## config.mk

```make
export PLATFORM = ihp-sg13g2
export DESIGN_NAME = multicycle_cu
export DESIGN_NICKNAME = d
export VERILOG_FILES = /design/src/rtl/multicycle_cu.sv
export SDC_FILE = /design/constraint.sdc
export NUM_CORES = 1
export LEC_CHECK = 0
export BUFFER_PORTS_ARGS = -buffer_cell sg13g2_buf_2
export CELL_PAD_IN_SITES_DETAIL_PLACEMENT = 1
export CELL_PAD_IN_SITES_GLOBAL_PLACEMENT = 1
export CORE_MARGIN = 24
export CORE_UTILIZATION = 34
export DETAILED_ROUTE_END_ITERATION = 6
export PLACE_DENSITY_LB_ADDON = 0.1
export SLEW_MARGIN = 5
export SYNTH_ARGS = -nofsm -noshare
export SYNTH_HDL_FRONTEND = slang
export SYNTH_SLANG_ARGS = --single-unit
export TNS_END_PERCENT = 30
```

## constraint.sdc

```tcl
create_clock -name clk -period 1.5 [get_ports clk]
set_input_delay 0.15 -clock clk [delete_from_list [all_inputs] [get_ports clk]]
set_output_delay 0.15 -clock clk [all_outputs]
set_load 0.005 [all_outputs]
```

## src/rtl/multicycle_cu.sv

```systemverilog
// Multi-cycle RV32I control unit: steps each instruction through fetch, decode,
// execute, memory and write-back, driving the datapath enables and selects.
//
// state  | meaning
// FETCH  | read instruction at PC, load IR and PC+4 once memory is ready
// DECODE | classify latched opcode, illegal opcodes go to TRAP
// EXEC   | ALU operation for the class; branches resolve and retire here
// MEM    | data access at ALU address, held until memory is ready
// WB     | register file write from ALU out or MDR
// TRAP   | illegal opcode seen, absorbing until reset
module multicycle_cu #(
    parameter int MEM_HANDSHAKE = 1,
    parameter int ENABLE_IALU   = 1,
    parameter int ALUOP_W       = 2
) (
    input  logic               clk,
    input  logic               rst,
    input  logic [31:0]        inst,
    input  logic               mem_ready,
    input  logic               branch_taken,
    output logic               pc_write,
    output logic               pc_src,
    output logic               ir_write,
    output logic               iord,
    output logic               mem_read,
    output logic               mem_write,
    output logic               reg_write,
    output logic               mem_to_reg,
    output logic [1:0]         alu_src_a,
    output logic [1:0]         alu_src_b,
    output logic [ALUOP_W-1:0] alu_op,
    output logic               retire,
    output logic               illegal,
    output logic [2:0]         state
);

    typedef enum logic [2:0] {
        S_FETCH  = 3'd0,
        S_DECODE = 3'd1,
        S_EXEC   = 3'd2,
        S_MEM    = 3'd3,
        S_WB     = 3'd4,
        S_TRAP   = 3'd5
    } state_t;

    localparam logic [6:0] OP_R      = 7'b0110011;
    localparam logic [6:0] OP_IMM    = 7'b0010011;
    localparam logic [6:0] OP_LOAD   = 7'b0000011;
    localparam logic [6:0] OP_STORE  = 7'b0100011;
    localparam logic [6:0] OP_BRANCH = 7'b1100011;

    state_t     state_q, state_d;
    logic [6:0] opcode_q;
    logic       ready;
    logic       is_r, is_i, is_load, is_store, is_branch, legal;
    logic       unused_inst;

    logic       pc_write_c, pc_src_c, ir_write_c, iord_c, mem_read_c, mem_write_c;
    logic       reg_write_c, mem_to_reg_c, retire_c, illegal_c;
    logic [1:0] alu_src_a_c, alu_src_b_c, alu_op_c;

    assign ready       = (MEM_HANDSHAKE != 0) ? mem_ready : 1'b1;
    assign unused_inst = ^inst[31:7];

    assign is_r      = (opcode_q == OP_R);
    assign is_i      = (opcode_q == OP_IMM) && (ENABLE_IALU != 0);
    assign is_load   = (opcode_q == OP_LOAD);
    assign is_store  = (opcode_q == OP_STORE);
    assign is_branch = (opcode_q == OP_BRANCH);
    assign legal     = is_r | is_i | is_load | is_store | is_branch;

    always_ff @(posedge clk) begin
        if (rst) begin
            state_q  <= S_FETCH;
            opcode_q <= 7'b0000000;
        end else begin
            state_q <= state_d;
            if (ir_write_c) begin
                opcode_q <= inst[6:0];
            end
        end
    end

    always_comb begin
        state_d      = state_q;
        pc_write_c   = 1'b0;
        pc_src_c     = 1'b0;
        ir_write_c   = 1'b0;
        iord_c       = 1'b0;
        mem_read_c   = 1'b0;
        mem_write_c  = 1'b0;
        reg_write_c  = 1'b0;
        mem_to_reg_c = 1'b0;
        retire_c     = 1'b0;
        illegal_c    = 1'b0;
        alu_src_a_c  = 2'b00;
        alu_src_b_c  = 2'b00;
        alu_op_c     = 2'b00;
        case (state_q)
            S_FETCH: begin
                mem_read_c  = 1'b1;
                alu_src_b_c = 2'b01;
                if (ready) begin
                    ir_write_c = 1'b1;
                    pc_write_c = 1'b1;
                    state_d    = S_DECODE;
                end
            end
            S_DECODE: begin
                state_d = legal ? S_EXEC : S_TRAP;
            end
            S_EXEC: begin
                alu_src_a_c = 2'b01;
                if (is_r) begin
                    alu_op_c = 2'b10;
                    state_d  = S_WB;
                end else if (is_i) begin
                    alu_src_b_c = 2'b10;
                    alu_op_c    = 2'b11;
                    state_d     = S_WB;
                end else if (is_load || is_store) begin
                    alu_src_b_c = 2'b10;
                    state_d     = S_MEM;
                end else begin
                    // Only branches reach this arm once DECODE has filtered opcodes
                    alu_op_c   = 2'b01;
                    pc_src_c   = 1'b1;
                    pc_write_c = branch_taken;
                    retire_c   = 1'b1;
                    state_d    = S_FETCH;
                end
            end
            S_MEM: begin
                iord_c      = 1'b1;
                mem_read_c  = is_load;
                mem_write_c = is_store;
                if (ready) begin
                    if (is_load) begin
                        state_d = S_WB;
                    end else begin
                        retire_c = 1'b1;
                        state_d  = S_FETCH;
                    end
                end
            end
            S_WB: begin
                reg_write_c  = 1'b1;
                mem_to_reg_c = is_load;
                retire_c     = 1'b1;
                state_d      = S_FETCH;
            end
            S_TRAP: begin
                illegal_c = 1'b1;
            end
            default: begin
                state_d = S_FETCH;
            end
        endcase
    end

    // Reset masks every output so an abandoned instruction issues no partial write
    assign pc_write   = pc_write_c & ~rst;
    assign pc_src     = pc_src_c & ~rst;
    assign ir_write   = ir_write_c & ~rst;
    assign iord       = iord_c & ~rst;
    assign mem_read   = mem_read_c & ~rst;
    assign mem_write  = mem_write_c & ~rst;
    assign reg_write  = reg_write_c & ~rst;
    assign mem_to_reg = mem_to_reg_c & ~rst;
    assign retire     = retire_c & ~rst;
    assign illegal    = illegal_c & ~rst;
    assign alu_src_a  = rst ? 2'b00 : alu_src_a_c;
    assign alu_src_b  = rst ? 2'b00 : alu_src_b_c;
    assign alu_op     = rst ? '0 : ALUOP_W'(alu_op_c);
    assign state      = rst ? 3'd0 : state_q;

endmodule

```

==> results of run 1 <==
[kinds of logic (layout without fill, tap and decap cells)]
family          count (synthesis)  in the layout  share of synthesized area, %
buf+inv                        11             41                          8.62
simple gates                   58             58                          40.0
other cells                     2             11                          1.03
compound gates                 21             21                          15.6
flops                          10             10                          34.8
[layer usage]
metal / global-route usage (%) / part of all wire (%) / up-vias
Metal4: 0 / 1.7 / 0
Metal2: 10.9 / 60 / 368
Metal1: - / - / 425
Metal5: 0 / 0 / -
Metal3: 5.34 / 38 / 14
[layout by cell type (no fill, tap or decap), types with 3 or more instances in the layout]
master	instances
buf_2	31
nand2_1	16
nor2_1	10
dfrbpq_1	10
tiehi	10
a21oi_1	9
nand2b_1	5
inv_1	5
o21ai_1	5
a221oi_1	4
nor3_2	3
and2_1	3
nand3_1	3
buf_1	3
[worst paths after layout]
kind	cells after the start	to	slack [ns]
setup reg to reg	4	state_q[1]	0.41
setup / recovery	5	pc_write	0.23
hold / removal	3	opcode_q[6]	0.15
hold reg to reg	2	opcode_q[2]	0.31
[per-stage QoR]
| stage | power [mW] | hold slack [ns] | instances | setup slack [ns] |
|---|---|---|---|---|
| floorplan | 0.485 | 0.206 | 111 | 0.598 |
| global route | 0.659 | 0.138 | 141 | 0.143 |
| finish | 0.623 | 0.148 | 141 | 0.232 |
| CTS | 0.632 | 0.137 | 141 | 0.229 |
| global placement | 0.529 | 0.286 | 138 | 0.434 |
| detailed placement | 0.533 | 0.294 | 138 | 0.430 |
[flip-flops by register name (all words and copies together), names as in the netlist]
signal,count
opcode_q,7
state_q,3
[final cells by class]
cell class | instances | area [µm²]
repair buffers | 31 | 276
tie cells | 11 | 79.8
inverters | 7 | 52.6
fillers | 306 | 2180
clock buffers | 3 | 27.2
multi-input cells | 79 | 784
flip-flops and latches | 10 | 490
[where the power goes]
group	internal (mW)	switching (mW)
sequential	0.387	0.0164
clock	0.0399	0.0583
combinational	0.0523	0.0694
total	0.479	0.144
[worst max-delay path, cell delays in order, from the launching register on]
cell and delay [ns]:
dfrbpq_1 0.34, nand2b_1 0.14, nand2b_1 0.15, nor2_1 0.13
a21o_1 0.13, buf_2 0.07
==> flow_metrics.tcl, run 1 <==
set metrics [dict create \
    final-hold-violation-count 0 \
    wl_um 3430 \
    wl_metal3_um 1310 \
    grt_pass1_vias 819 \
    grt_overflow 0 \
    cap_violations 0 \
    fp-row-count 16 \
    synth_top_area_share_pct 34.8 \
    ys_ff_latch 10 \
    fin_skew_ns 0.00416 \
    synth-main-ff-cell "dfrbpq_1" \
    cts_root_buf "buf_2" \
    vias 807 \
    min_path_type "input pin to flop" \
    cts_inserted_buffers 3 \
    worst_slew_pin_slew_ns 0.265 \
    setup_viol 0 \
    nNetsFinal 179 \
    path_max_fanout 7 \
    fin_util_pct 43.9 \
    routedWlPerCell_um 24.3 \
    place_area_um2 1680 \
    peakVddDrop_mv 3.63 \
    crit-reg2reg-launch "state_q[1]" \
    fin_crit_sh_pct 84.6 \
    drv_fanout 0 \
    cp.required_ns 1.35 \
    drt-metal2-wl_um 2060 \
    cts_setup_buffers 0 \
    status "completed" \
    grt_antenna_before_repair 0 \
    ant_nets 0 \
    core_area_um2 3890 \
    final_area_um2 1710 \
    synth_cell_types 31 \
    floorplan.io_pins 55 \
    n_antenna_cell 0 \
    slew_headroom_pct 89.4 \
    syn_to_final_growth_pct 21.2 \
    yosysMostFrequentCell "nand2_1" \
    drtPass1Iterations 4 \
    yosysTopAreaCell "dfrbpq_1" \
    slew_violations 0 \
    clk_pin_slew_worst_paths_ns 0.06 \
    crit_path_start_kind "flop" \
    initial_utilization_pct 36.2 \
    die_y_um 112 \
    taps 0 \
    syn-cell-area_um2 1410 \
    grt_pass1_wl_um 5260 \
    clkLatencyLatePin_ns 0.16 \
    yosysWarnings 1 \
    track_usage_pct 3.89 \
    cts-resized-gates 0 \
    power_density_nw_per_um2 365 \
    numClockSinks 10 \
    worstPathArrival_ns 1.12 \
    die_w_um 112 \
    rsz0062_at_grt "no" \
    synthTopCellsByArea "dfrbpq_1, nand2_1, a21oi_1, nor2_1, a221oi_1" \
    dieArea_um2 12600 \
    hold_start "inst[6]" \
    ctsHoldBuffers 0 \
    crit_type "flop to primary output" \
    cts_tree "done" \
    synth_common_cells "nand2_1, dfrbpq_1, nor2_1, a21oi_1" \
    cts_htree_levels 1 \
    period_needed_ns 1.27 \
    viasPerCell 5.72 \
    fmax_mhz 788 \
    layout-drive-gt1-share_pct 29.1 \
    p_leak_nw 127 \
    place_congestion 0.476 \
    drc_errors 0 \
    syn_avg_cell_area_um2 13.8 \
    first_iter_violations 81 \
    ys_seq_area_share_pct 34.8 \
    grt_max_degree 9 \
    dr_wl_metal4_um 58 \
    clk_path_buf_depth 2 \
    cp-end-kind "primary output" \
    hpwl_um 2890 \
    syn_inst 102 \
    portBuffers 28 \
    setup-tns-final_ns 0 \
    startpoint "state_q[1]" \
]
(Power assumes the default switching activity.)
==> run 2: changes to the inputs <==
--- a/config.mk
+++ b/config.mk
@@ -9,7 +9,7 @@
 export CELL_PAD_IN_SITES_DETAIL_PLACEMENT = 1
 export CELL_PAD_IN_SITES_GLOBAL_PLACEMENT = 1
 export CORE_MARGIN = 24
-export CORE_UTILIZATION = 34
+export CORE_UTILIZATION = 32
 export DETAILED_ROUTE_END_ITERATION = 6
 export PLACE_DENSITY_LB_ADDON = 0.1
 export SLEW_MARGIN = 5
==> constraint.sdc (replaced) <==
create_clock -name clk -period 1.2 [get_ports clk]
set_input_delay 0.12 -clock clk [delete_from_list [all_inputs] [get_ports clk]]
set_output_delay 0.12 -clock clk [all_outputs]
set_load 0.005 [all_outputs]
==> run 2 against run 1 <==
- wire length rose by 9.1%
- die area grew 3.6%
- combinational power grew 36%
- largest power group unchanged
- highest routed layer unchanged
==> flow_metrics.tcl, run 2 (synthesis results as in run 1) <==
set metrics [dict create \
    grt_pass1_vias 864 \
    final_area_um2 1820 \
    place_congestion 0.487 \
    period_needed_ns 1.13 \
    cts_inserted_buffers 3 \
    layout_setup_ws_ns 0.0656 \
    drc_errors 0 \
    regMostFlops "opcode_q" \
    cts_htree_levels 1 \
    final_common_cell "buf_2" \
    crit_type "flop to primary output" \
    p_leak_nw 126 \
    floorplan.io_pins 55 \
    setup_viol 0 \
    fin_util_pct 45.4 \
    ctsHoldBuffers 0 \
    nNetsFinal 191 \
    initial_utilization_pct 35.2 \
    path_cells "inv_8 > nor4_2 > buf_1 > and3_1 > buf_2" \
    track_usage_pct 4.02 \
    slew_headroom_pct 90.7 \
    layout-drive-gt1-share_pct 30.7 \
    cp-end-kind "primary output" \
    dieArea_um2 13100 \
    numClockSinks 10 \
    largest_register_ffs 7 \
    die_w_um 114 \
    startpoint "state_q[1]" \
    fmax_mhz 882 \
    clkLatencyLatePin_ns 0.17 \
    worst_slew_pin_slew_ns 0.234 \
    final_cells 153 \
    slowest_delay_ns 0.25 \
    rsz0062_at_grt "yes" \
    status "completed" \
    min_path_type "input pin to flop" \
    fin_crit_sh_pct 94.5 \
    grt_overflow 0 \
    pre_cts_ws_ns 0.153 \
    fp-row-count 16 \
    worstPathArrival_ns 1.01 \
    reg.largest.list "opcode_q (7), state_q (3)" \
    cap_violations 0 \
    cts_root_buf "buf_2" \
    finalPower_mw 0.796 \
    final-hold-violation-count 0 \
    syn_to_final_growth_pct 29.0 \
    ant_nets 0 \
    hold_slack_ns 0.117 \
    cp.required_ns 1.08 \
    hpwl_um 3020 \
    power_density_nw_per_um2 438 \
    grt_max_degree 9 \
    dpl.cell_count 140 \
    wl_um 3740 \
    path_max_fanout 5 \
    hold_start "inst[1]" \
    drtPass1Iterations 3 \
    grt_antenna_before_repair 0 \
    drv_fanout 0 \
    crit_path_start_kind "flop" \
    n_antenna_cell 0 \
    fin_skew_ns 0.00340 \
    clk_path_buf_depth 2 \
    crit-reg2reg-launch "state_q[1]" \
    cts_tree "done" \
    critPathSlowestCell "dfrbpq_2" \
    place_area_um2 1700 \
    vias 803 \
    layout_common_cells "buf_2, nand2_1, buf_1" \
    die_y_um 114 \
    core_area_um2 4010 \
    taps 0 \
    peakVddDrop_mv 6.98 \
    first_iter_violations 39 \
    clk_pin_slew_worst_paths_ns 0.07 \
    routedWlPerCell_um 24.5 \
    viasPerCell 5.25 \
    grt_pass1_wl_um 5590 \
    slew_violations 0 \
    portBuffers 28 \
    setup-tns-final_ns 0 \
]
## run 2: cell count changes in the layout (fill, tap and decap cells not counted), sizes merged
cell and change:
buf +12
## run 2: path summary, 6_finish.rpt
| kind | cells after the start | slack, ns | to |
|---|---|---|---|
| min reg2reg | 2 | 0.31 | opcode_q[2] |
| max | 5 | 0.07 | mem_write |
| min | 3 | 0.12 | opcode_q[1] |
| max reg2reg | 5 | 0.20 | state_q[1] |
## run 2: area by class of cell
type / instances / area (µm²)
multi-input cells: 79 / 797
inverters: 7 / 58.1
repair buffers: 43 / 363
flip-flops and latches: 10 / 494
fillers: 317 / 2190
tie cells: 11 / 79.8
clock buffers: 3 / 27.2
## run 2: what timing repair did
item	in CTS	in global routing
gates resized for setup	2	5
setup buffers	0	10
endpoints found under the setup margin	5	6
pin swaps	0	4
gates cloned	0	0
hold endpoints to repair	0	0
## run 2: worst max-delay path: cells and delay by family, from the launching register on
kind / cells / cell delay [ns]
flip-flops: 1 / 0.25
buffers and inverters: 3 / 0.25
AND/OR/NAND/NOR: 2 / 0.35
## run 2: where the power goes
part,switching [mW],total (mW),internal (mW)
clock,0.0766,0.127,0.0500
sequential,0.0189,0.503,0.484
combinational,0.0935,0.166,0.0725
## run 2: layer usage
layer | wire [µm] | global-route usage [%] | share of wire [%]
Metal4 | 49 | 0 | 1.3
Metal5 | 0 | 0 | 0
Metal3 | 1520 | 6.24 | 41
Metal2 | 2170 | 10.3 | 58
==> run 3: changes to the inputs <==
--- a/config.mk
+++ b/config.mk
@@ -9,9 +9,9 @@
 export CELL_PAD_IN_SITES_DETAIL_PLACEMENT = 1
 export CELL_PAD_IN_SITES_GLOBAL_PLACEMENT = 1
 export CORE_MARGIN = 24
-export CORE_UTILIZATION = 32
+export CORE_UTILIZATION = 29
 export DETAILED_ROUTE_END_ITERATION = 6
-export PLACE_DENSITY_LB_ADDON = 0.1
+export PLACE_DENSITY = 0.78
 export SLEW_MARGIN = 5
 export SYNTH_ARGS = -nofsm -noshare
 export SYNTH_HDL_FRONTEND = slang
==> constraint.sdc (replaced) <==
create_clock -name clk -period 0.9 [get_ports clk]
set_input_delay 0.09 -clock clk [delete_from_list [all_inputs] [get_ports clk]]
set_output_delay 0.09 -clock clk [all_outputs]
set_load 0.005 [all_outputs]
==> run 3 against run 2 <==
- highest routed layer unchanged
- clock skew about the same
- critical path type unchanged
- the flow now finishes with violations (setup timing)
- critical endpoint is now alu_src_b[1]
- largest power group unchanged
- non-clock buffer count increased by 18
- sequential power rose by 34%
==> flow_metrics.tcl, run 3 (synthesis results as in run 1) <==
set metrics [dict create \
    cts_inserted_buffers 3 \
    grt_antenna_before_repair 0 \
    clkLatencyLatePin_ns 0.17 \
    wl_metal3_um 1580 \
    die_y_um 118 \
    worstHoldPathCells 3 \
    pre_cts_ws_ns -0.107 \
    clk_path_buf_depth 2 \
    crit-reg2reg-launch "state_q[1]" \
    die_w_um 118 \
    routedWlPerCell_um 25.5 \
    grt_pass1_vias 930 \
    finalPower_mw 1.17 \
    regMostFlops "opcode_q" \
    drc_errors 0 \
    grt_overflow 0 \
    clk_pin_slew_worst_paths_ns 0.04 \
    ant_nets 0 \
    dr_wl_metal4_um 57 \
    slew_headroom_pct 91.8 \
    final_cells 171 \
    fin_skew_ns 0.00297 \
    cap_violations 0 \
    grt_max_degree 8 \
    hpwl_um 3520 \
    drt-metal2-wl_um 2720 \
    layout-drive-gt1-share_pct 39.8 \
    p_leak_nw 142 \
    portBuffers 28 \
    syn_to_final_growth_pct 45.6 \
    r2r_cells 6 \
    layout_common_cells "buf_2, buf_1, nand2_1" \
    min_path_type "input pin to flop" \
    grt_pass1_wl_um 6540 \
    power_density_nw_per_um2 572 \
    fmax_mhz 916 \
    drv_fanout 0 \
    reg.largest.list "opcode_q (7), state_q (3)" \
    period_needed_ns 1.09 \
    largest_register_ffs 7 \
    final-hold-violation-count 0 \
    core_area_um2 4470 \
    cp.required_ns 0.81 \
    final_common_cell "buf_2" \
    dieArea_um2 13900 \
    final_area_um2 2050 \
    setup-tns-final_ns -1.80 \
    crit_type "flop to primary output" \
    nNetsFinal 209 \
    worst_slew_pin_slew_ns 0.206 \
    wl_um 4360 \
    layout_setup_ws_ns -0.191 \
    initial_utilization_pct 31.5 \
    numClockSinks 10 \
    cts_tree "done" \
    r2r-end "state_q[0]" \
    cp-end-kind "primary output" \
    reg2reg_slack_ns -0.15 \
    crit_path_start_kind "flop" \
    drtPass1Iterations 4 \
    peakVddDrop_mv 5.88 \
    vias 881 \
    floorplan.io_pins 55 \
    place_congestion 0.496 \
    path_max_fanout 5 \
    place_area_um2 1870 \
    track_usage_pct 4.29 \
    viasPerCell 5.15 \
    worstPathArrival_ns 1.00 \
    setup_viol 16 \
    holdPathEnd "opcode_q[2]" \
    cts_root_buf "buf_4" \
    slew_violations 0 \
    cts_htree_levels 1 \
    rsz0062_at_grt "yes" \
    dpl.cell_count 161 \
    fp-row-count 17 \
    fin_crit_sh_pct 121 \
    first_iter_violations 118 \
    taps 0 \
    n_antenna_cell 0 \
    violations "setup timing" \
    status "finished, violations left" \
    hold_start "inst[2]" \
]
-- run 3: cell types whose count changed in the layout (fill, tap and decap cells not counted), sizes merged --
cell / change
buf: +18
-- run 3: what timing repair did --
item                       CTS  global route
gates resized for setup     15            11
setup endpoints to repair   27            26
setup buffers                4             4
hold buffers                 0             0
hold endpoints to repair     0             0
pin swaps                    8             6
-- run 3: worst max-delay path by stage --
stage	from	end	slack [ns]	cells past startpoint
after CTS	state_q[0]	pc_write	-0.20	6
after detailed placement	state_q[1]	state_q[0]	-0.11	5
after global placement	state_q[1]	state_q[0]	-0.06	5
after floorplan	state_q[0]	state_q[1]	0.01	4
after global routing	opcode_q[2]	alu_src_b[1]	-0.27	6
final	opcode_q[2]	alu_src_b[1]	-0.19	6
-- run 3: critical path, stage by stage (launching register included) --
cell and delay, ns:
dfrbpq_1 0.18, nand2b_2 0.13, nor3_2 0.21, buf_1 0.13, nand2_2 0.05, a21oi_2 0.06, buf_2 0.08
-- run 3: cell type report --
type / count / area [µm²]
multi-input combinational: 79 / 835
timing repair buffer: 61 / 537
clock buffer: 3 / 43.5
sequential: 10 / 497
fill: 349 / 2420
inverter: 7 / 59.9
tie: 11 / 79.8
-- run 3: layer usage --
layer   vias up  share of wire (%)  GRT usage [%]
Metal1      486                  -              -
Metal2      381                 62           12.3
Metal3       14                 36           5.71
Metal4        0                1.3              0
Metal5        -                  0              0
-- run 3: report_power, final --
group          total [mW]  internal (mW)  switching, mW
registers           0.675          0.652         0.0230
clock network       0.227          0.122          0.104
logic               0.273          0.128          0.144
total                1.17          0.903          0.272
-- run 3: per-stage QoR --
| step | util, % | hold WS [ns] |
|---|---|---|
| detailed placement | 41.8 | 0.270 |
| global placement | 41.8 | 0.261 |
| floorplan | - | 0.146 |
| global route | 45.9 | 0.0938 |
| finish | 45.9 | 0.0909 |
| CTS | 44.4 | 0.0886 |
